File: src/rtl/alu_io_pkg.sv
// Shared types for the front-panel operand entry block: FSM states and the ALU flag layout.
package alu_io_pkg;

    localparam int unsigned FLAGS_W = 7;

    typedef enum logic [2:0] {
        StLoadA  = 3'd0,
        StLoadB  = 3'd1,
        StLoadOp = 3'd2,
        StExec   = 3'd3,
        StShow   = 3'd4
    } entry_state_e;

    // Field order matches the ALU Flags bus, MSB first.
    typedef struct packed {
        logic great;
        logic less;
        logic equal;
        logic overflow;
        logic negative;
        logic zero;
        logic carry_out;
    } alu_flags_t;

endpackage

File: src/rtl/button_debounce.sv
// Synchronizes a raw button, debounces its level and emits a one-cycle pulse on each press.
module button_debounce #(
    parameter int unsigned DEBOUNCE_CYCLES = 1_000_000
) (
    input  logic clk_i,
    input  logic rst_i,
    input  logic btn_i,
    output logic press_o
);

    localparam int unsigned CntW = (DEBOUNCE_CYCLES > 1) ? $clog2(DEBOUNCE_CYCLES) : 1;
    localparam logic [CntW-1:0] CntLast = CntW'(DEBOUNCE_CYCLES - 1);

    logic [1:0]      sync_q, sync_d;
    logic [CntW-1:0] cnt_q, cnt_d;
    logic            level_q, level_d;
    logic            level_prev_q, level_prev_d;
    logic            synced;

    assign synced = sync_q[1];

    always_comb begin
        sync_d       = {sync_q[0], btn_i};
        cnt_d        = '0;
        level_d      = level_q;
        level_prev_d = level_q;
        // The level follows only after DEBOUNCE_CYCLES consecutive differing samples.
        if (synced != level_q) begin
            if (cnt_q == CntLast) begin
                level_d = synced;
            end else begin
                cnt_d = cnt_q + CntW'(1);
            end
        end
    end

    always_ff @(posedge clk_i) begin
        if (rst_i) begin
            sync_q       <= '0;
            cnt_q        <= '0;
            level_q      <= 1'b0;
            level_prev_q <= 1'b0;
        end else begin
            sync_q       <= sync_d;
            cnt_q        <= cnt_d;
            level_q      <= level_d;
            level_prev_q <= level_prev_d;
        end
    end

    assign press_o = level_q & ~level_prev_q;

endmodule

File: src/rtl/operand_entry.sv
// Operand entry controller: latches A, B and opcode from the switches on button presses,
// then captures the ALU result and flags for the LED display.
module operand_entry
    import alu_io_pkg::*;
#(
    parameter int unsigned WIDTH           = 8,
    parameter int unsigned OPW             = 5,
    parameter int unsigned DEBOUNCE_CYCLES = 1_000_000
) (
    input  logic               Clock,
    input  logic               Reset,
    input  logic [WIDTH-1:0]   Sw,
    input  logic               BtnLoad,
    input  logic               BtnClear,
    input  logic [WIDTH-1:0]   Result,
    input  logic [FLAGS_W-1:0] Flags,
    output logic [WIDTH-1:0]   A,
    output logic [WIDTH-1:0]   B,
    output logic [OPW-1:0]     Opcode,
    output logic [WIDTH-1:0]   ResultReg,
    output logic [FLAGS_W-1:0] FlagsReg,
    output logic               Valid,
    output logic [1:0]         Stage,
    output logic [WIDTH-1:0]   Display
);

    logic load_pulse;
    logic clear_pulse;

    button_debounce #(
        .DEBOUNCE_CYCLES(DEBOUNCE_CYCLES)
    ) u_load_db (
        .clk_i  (Clock),
        .rst_i  (Reset),
        .btn_i  (BtnLoad),
        .press_o(load_pulse)
    );

    button_debounce #(
        .DEBOUNCE_CYCLES(DEBOUNCE_CYCLES)
    ) u_clear_db (
        .clk_i  (Clock),
        .rst_i  (Reset),
        .btn_i  (BtnClear),
        .press_o(clear_pulse)
    );

    entry_state_e     state_q, state_d;
    logic [WIDTH-1:0] a_q, a_d;
    logic [WIDTH-1:0] b_q, b_d;
    logic [OPW-1:0]   op_q, op_d;
    logic [WIDTH-1:0] res_q, res_d;
    alu_flags_t       flags_q, flags_d;
    logic             valid_q, valid_d;

    always_comb begin
        state_d = state_q;
        a_d     = a_q;
        b_d     = b_q;
        op_d    = op_q;
        res_d   = res_q;
        flags_d = flags_q;
        valid_d = valid_q;
        // Clear has priority; a coincident load pulse is dropped.
        if (clear_pulse) begin
            state_d = StLoadA;
            a_d     = '0;
            b_d     = '0;
            op_d    = '0;
            res_d   = '0;
            flags_d = '0;
            valid_d = 1'b0;
        end else begin
            case (state_q)
                StLoadA: begin
                    if (load_pulse) begin
                        a_d     = Sw;
                        state_d = StLoadB;
                    end
                end
                StLoadB: begin
                    if (load_pulse) begin
                        b_d     = Sw;
                        state_d = StLoadOp;
                    end
                end
                StLoadOp: begin
                    if (load_pulse) begin
                        op_d    = Sw[OPW-1:0];
                        state_d = StExec;
                    end
                end
                StExec: begin
                    res_d   = Result;
                    flags_d = alu_flags_t'(Flags);
                    valid_d = 1'b1;
                    state_d = StShow;
                end
                StShow: begin
                    if (load_pulse) begin
                        valid_d = 1'b0;
                        state_d = StLoadA;
                    end
                end
                default: state_d = StLoadA;
            endcase
        end
    end

    always_ff @(posedge Clock) begin
        if (Reset) begin
            state_q <= StLoadA;
            a_q     <= '0;
            b_q     <= '0;
            op_q    <= '0;
            res_q   <= '0;
            flags_q <= '0;
            valid_q <= 1'b0;
        end else begin
            state_q <= state_d;
            a_q     <= a_d;
            b_q     <= b_d;
            op_q    <= op_d;
            res_q   <= res_d;
            flags_q <= flags_d;
            valid_q <= valid_d;
        end
    end

    assign A         = a_q;
    assign B         = b_q;
    assign Opcode    = op_q;
    assign ResultReg = res_q;
    assign FlagsReg  = flags_q;
    assign Valid     = valid_q;
    // EXEC and SHOW both report 3.
    assign Stage     = (state_q == StShow) ? 2'd3 : state_q[1:0];
    assign Display   = (state_q == StShow) ? res_q : Sw;

endmodule
File: config.mk
export PLATFORM = ihp-sg13g2
export DESIGN_NAME = operand_entry
export DESIGN_NICKNAME = d
export VERILOG_FILES = /design/src/rtl/alu_io_pkg.sv /design/src/rtl/button_debounce.sv /design/src/rtl/operand_entry.sv
export SDC_FILE = /design/constraint.sdc
export NUM_CORES = 1
export LEC_CHECK = 0
export BUFFER_PORTS_ARGS = -buffer_cell sg13g2_buf_2
export CAP_MARGIN = 20
export CORE_MARGIN = 24
export CORE_UTILIZATION = 45
export CTS_BUF_LIST = sg13g2_buf_8
export CTS_CLUSTER_DIAMETER = 80
export DETAILED_ROUTE_END_ITERATION = 10
export PLACE_DENSITY = 0.65
export SLEW_MARGIN = 10
export SYNTH_ARGS = -nofsm -noshare
export SYNTH_HDL_FRONTEND = slang
export SYNTH_SLANG_ARGS = --single-unit
File: constraint.sdc
create_clock -name Clock -period 2.91 [get_ports Clock]
set_input_delay 0.582 -clock Clock [delete_from_list [all_inputs] [get_ports Clock]]
set_output_delay 0.582 -clock Clock [all_outputs]
set_load 0.005 [all_outputs]
==> metrics.cfg <==
[outcome]
result_of_the_run = finished with violations
failed_checks = max-fanout violations

[power_and_ir_drop]
power.switching_fraction_pct = 13.70
p_switching_w = 0.0003322
clkPwrFrac_pct = 30.2
vdd_ir_drop_max_mv = 4.063
power.internal_w = 0.002092
p_per_area_nw_per_um2 = 265.7
seq_power_share_pct = 67.7
relative_contribution_of_combinational_cells_to_total_power_pct = 2.1
leakagePower_nw = 470.9

[drt]
routed_via_density = 5.179
routed_wirelength_um = 12700
drt.antenna.violating_nets = 0
route.detailed.wl_per_inst_um = 21.27
dr.pass1.iters = 4
drc_errors = 0
num_vias = 3092
dr.first_iter.drc_count = 132

[place]
last_weighted_congestion_value_of_the_routability_driven_placer = 0.5638
hpwl_um = 10000
placement.io_buffers = 73

[sta]
final.setup_skew_ns = 0.006310
fin_crit_sh_pct = 71.83
number_of_max_fanout_violations_in_the_final_report = 1
endpoints_failing_hold = 0
relSlewSlack_pct = 80.29
slew_viol_final = 0
final.hold.worst_slack_ns = 0.2580
setup-tns-final_ns = 0
max_slew.worst_pin.slew_ns = 0.4941
max_freq_mhz = 478.4
fin_crit_ns = 2.090
rsz0062_at_grt = false
final_setup_vio_count = 0

[critical_path]
crit_path_end_kind = output pin
path_delay_family = buffers and inverters
crit_path_dat_ns = 1.51
rr_endpoint = u_clear_db.cnt_q[15]$_SDFF_PP0_
worstPathBufferInverterCount = 3
crit_required_ns = 2.33
crit_path_max_fanout = 7
rr_startpoint = u_clear_db.cnt_q[0]$_SDFF_PP0_
ff2ff_path_depth = 6
r2r_setup_slack_ns = 1.35
max_stage_delay_ns = 0.42
path_class = reg2out
critical_path.cell_chain = inv_1, nor3_1, buf_1, mux2_1, buf_2
crit_slowest_cell = sg13g2_nor3_1
timing.critical_path.from_type = register

[floorplanning]
initial_core_utilization_pct = 46.55
die_area_um2 = 31270
top_level_ports = 74
fp.dieW_um = 176.8
die_outline_height_um = 176.8
row_count = 33
tap_cells = 0
fp.coreArea_um2 = 16050

[logic_synthesis]
synth_simple_gate_area_share_pct = 21.91
post_synth.cell_area_avg_um2 = 18.13
yosys-top-cells-area = sg13g2_dfrbpq_1 (58%), sg13g2_nand2_1 (6.0%), sg13g2_xor2_1 (5.1%), sg13g2_a21oi_1 (5.0%), sg13g2_nor2_1 (4.3%)
muxShareOfSynthArea_pct = 2.429
post_synthesis_compound_gate_area_fraction_pct = 6.412
synth_comb_area_leader = simple AND/OR/NAND/NOR gates
synth_seq_area_share_pct = 57.71
synthDistinctLibCells = 30
post_synth_instance_area_um2 = 7470
ys_ff_latch = 88
post-synth-top-area-fraction_pct = 57.71
synth_largest_area_cell = sg13g2_dfrbpq_1
yosys_warnings = 1
post_synthesis_instance_total = 412
synth_xor_xnor_area_share_pct = 7.578

[clock_tree]
cts_tree = built
clkSlewWorstSetupHoldPaths_ns = 0.03
clockBufferDepth = 2
cts_resized = 0
cts-buffers-inserted = 17
worstSkewPairLatency_ns = 0.23
holdBufCountCts = 0
cts.htree.levels = 4
root_buffer = sg13g2_buf_8
post-cts-setup-buffers = 0
cts.sinks = 88

[worst_hold_path]
hold-path-endpoint = u_load_db.sync_q[1]$_SDFF_PP0_
min_from = u_load_db.sync_q[0]$_SDFF_PP0_
min_path_type = reg2reg
worst_hold_path.num_cells = 1

[cells_and_area]
fin_nets = 618
sequential_cell_area_um2 = 4311
insertedDiodeCount = 0
fraction_of_layout_cells_with_a_size_suffix_above_1_pct = 16.08
multiInputGateArea_um2 = 2863
syn2layout_area_growth_pct = 22.18
fillerInstances = 880

[grt]
largest_net_degree_at_the_start_of_global_routing = 17
grt_first_pass_wirelength_um = 20130
number_of_global_route_vias_before_repair = 3262
grt_antenna_before_repair = 0
globalRouteOverflowTotal = 0
track_usage_pct = 5.672

[run]
maxCapViolCount = 0

-- layout make-up --
cell class                 instances  share of cell area, %
clock buffer                      17                  4.394
clock inverter                     8                 0.4771
inverter                          10                 0.5964
multi-input combinational        292                  31.37
sequential                        88                  47.24
tie                               88                  6.998
timing repair buffer              94                  8.926
-- layout by cell type, fill, tap and decap left out --
| cell | instances |
|---|---|
| sg13g2_o21ai_1 | 9 |
| sg13g2_mux2_1 | 10 |
| sg13g2_or2_1 | 2 |
| sg13g2_nor3_1 | 5 |
| sg13g2_xnor2_1 | 13 |
| sg13g2_buf_8 | 17 |
| sg13g2_buf_1 | 21 |
| sg13g2_nand2b_1 | 20 |
| sg13g2_xor2_1 | 26 |
| sg13g2_nor4_2 | 2 |
| sg13g2_nand2_1 | 62 |
| sg13g2_tiehi | 88 |
| sg13g2_a21o_1 | 2 |
| sg13g2_and3_1 | 3 |
| sg13g2_inv_1 | 18 |
| sg13g2_nor2_2 | 2 |
| sg13g2_buf_2 | 73 |
| sg13g2_nor2b_1 | 11 |
| sg13g2_nor4_1 | 5 |
| sg13g2_nand3_1 | 13 |
| sg13g2_nor2_1 | 44 |
| sg13g2_nor3_2 | 1 |
| sg13g2_dfrbpq_1 | 88 |
| sg13g2_nand4_1 | 13 |
| sg13g2_a21oi_1 | 41 |
| sg13g2_and2_1 | 5 |
| sg13g2_nand2b_2 | 1 |
| sg13g2_and4_1 | 2 |
-- metal layers --
metal / share of wire (%) / global-route usage (%) / vias to the layer above / routed length (um)
Metal1: - / - / 1704 / -
Metal2: 53 / 13.76 / 1369 / 6762
Metal3: 46 / 9.391 / 19 / 5867
Metal4: 0.54 / 0 / 0 / 68
Metal5: 0 / 0 / - / 0
-- worst max-delay path by stage --
stage	start	to	cells after the start
2_1_floorplan	state_q[1]$_SDFFE_PP0P_	Display[0]	3
3_3_place_gp	state_q[2]$_SDFFE_PP0P_	Display[4]	5
3_5_place_dp	state_q[2]$_SDFFE_PP0P_	Display[1]	5
4_1_cts	state_q[2]$_SDFFE_PP0P_	Display[1]	5
5_1_grt	state_q[2]$_SDFFE_PP0P_	Display[4]	5
6_report	state_q[2]$_SDFFE_PP0P_	Display[1]	5
-- power groups by stage --
stage | Sequential, W | Clock (W) | Combinational (W)
final | 0.00164 | 0.000733 | 0.0000502
after global routing | 0.00164 | 0.000802 | 0.0000577
after CTS | 0.00164 | 0.000757 | 0.0000491
after detailed placement | 0.00166 | 0 | 0.0000489
after global placement | 0.00166 | 0 | 0.0000488
after floorplan | 0.00166 | 0 | 0.0000280
-- cells in the mapped netlist --
cell,number
sg13g2_nand4_1,13
sg13g2_nor2_1,44
sg13g2_nand3_1,13
sg13g2_buf_1,15
sg13g2_nor2b_1,11
sg13g2_nor2_2,2
sg13g2_nor4_2,2
sg13g2_tiehi,1
sg13g2_nand2_1,62
sg13g2_a21o_1,2
sg13g2_dfrbpq_1,88
sg13g2_buf_4,1
sg13g2_nand2b_2,1
sg13g2_inv_1,10
sg13g2_and3_1,3
sg13g2_xor2_1,26
sg13g2_and2_1,5
sg13g2_nor3_1,5
sg13g2_buf_2,2
sg13g2_o21ai_1,9
sg13g2_nor3_2,1
sg13g2_xnor2_1,13
sg13g2_buf_16,1
sg13g2_and4_1,2
sg13g2_a21oi_1,41
sg13g2_buf_8,2
sg13g2_mux2_1,10
sg13g2_or2_1,2
sg13g2_nor4_1,5
sg13g2_nand2b_1,20
-- flip-flops by register name, indices dropped and copies added (netlist names) --
register and cells:
state_q 3, u_load_db.level_prev_q 1, Opcode 5, A 8
ResultReg 8, Valid 1, u_clear_db.sync_q 2, u_load_db.level_prev_d 1
u_clear_db.level_prev_q 1, u_load_db.sync_q 2, FlagsReg 7, B 8
u_clear_db.cnt_q 20, u_load_db.cnt_q 20, u_clear_db.level_prev_d 1
-- stage by stage --
step           area (um^2)  util (%)  setup WS [ns]  total power [W]  cells
3_5_place_dp          8682     54.10          1.064         0.001706    572
6_report              9126     56.87         0.8199         0.002424    597
4_1_cts               9126     56.87         0.8019         0.002446    597
5_1_grt               9126     56.87         0.6854         0.002500    597
3_3_place_gp          8682     54.10          1.149         0.001706    572
2_1_floorplan         8101         -          1.510         0.001684    499
-- cell families after synthesis --
| logic type | Yosys count |
|---|---|
| DFF | 88 |
| xor gates and xnor gates | 39 |
| other | 1 |
| buffers and inverters | 31 |
| muxes | 10 |
| AOI/OAI and AO/OA | 52 |
| and+or+nand+nor | 191 |
Power figures use the tool's default switching activity.
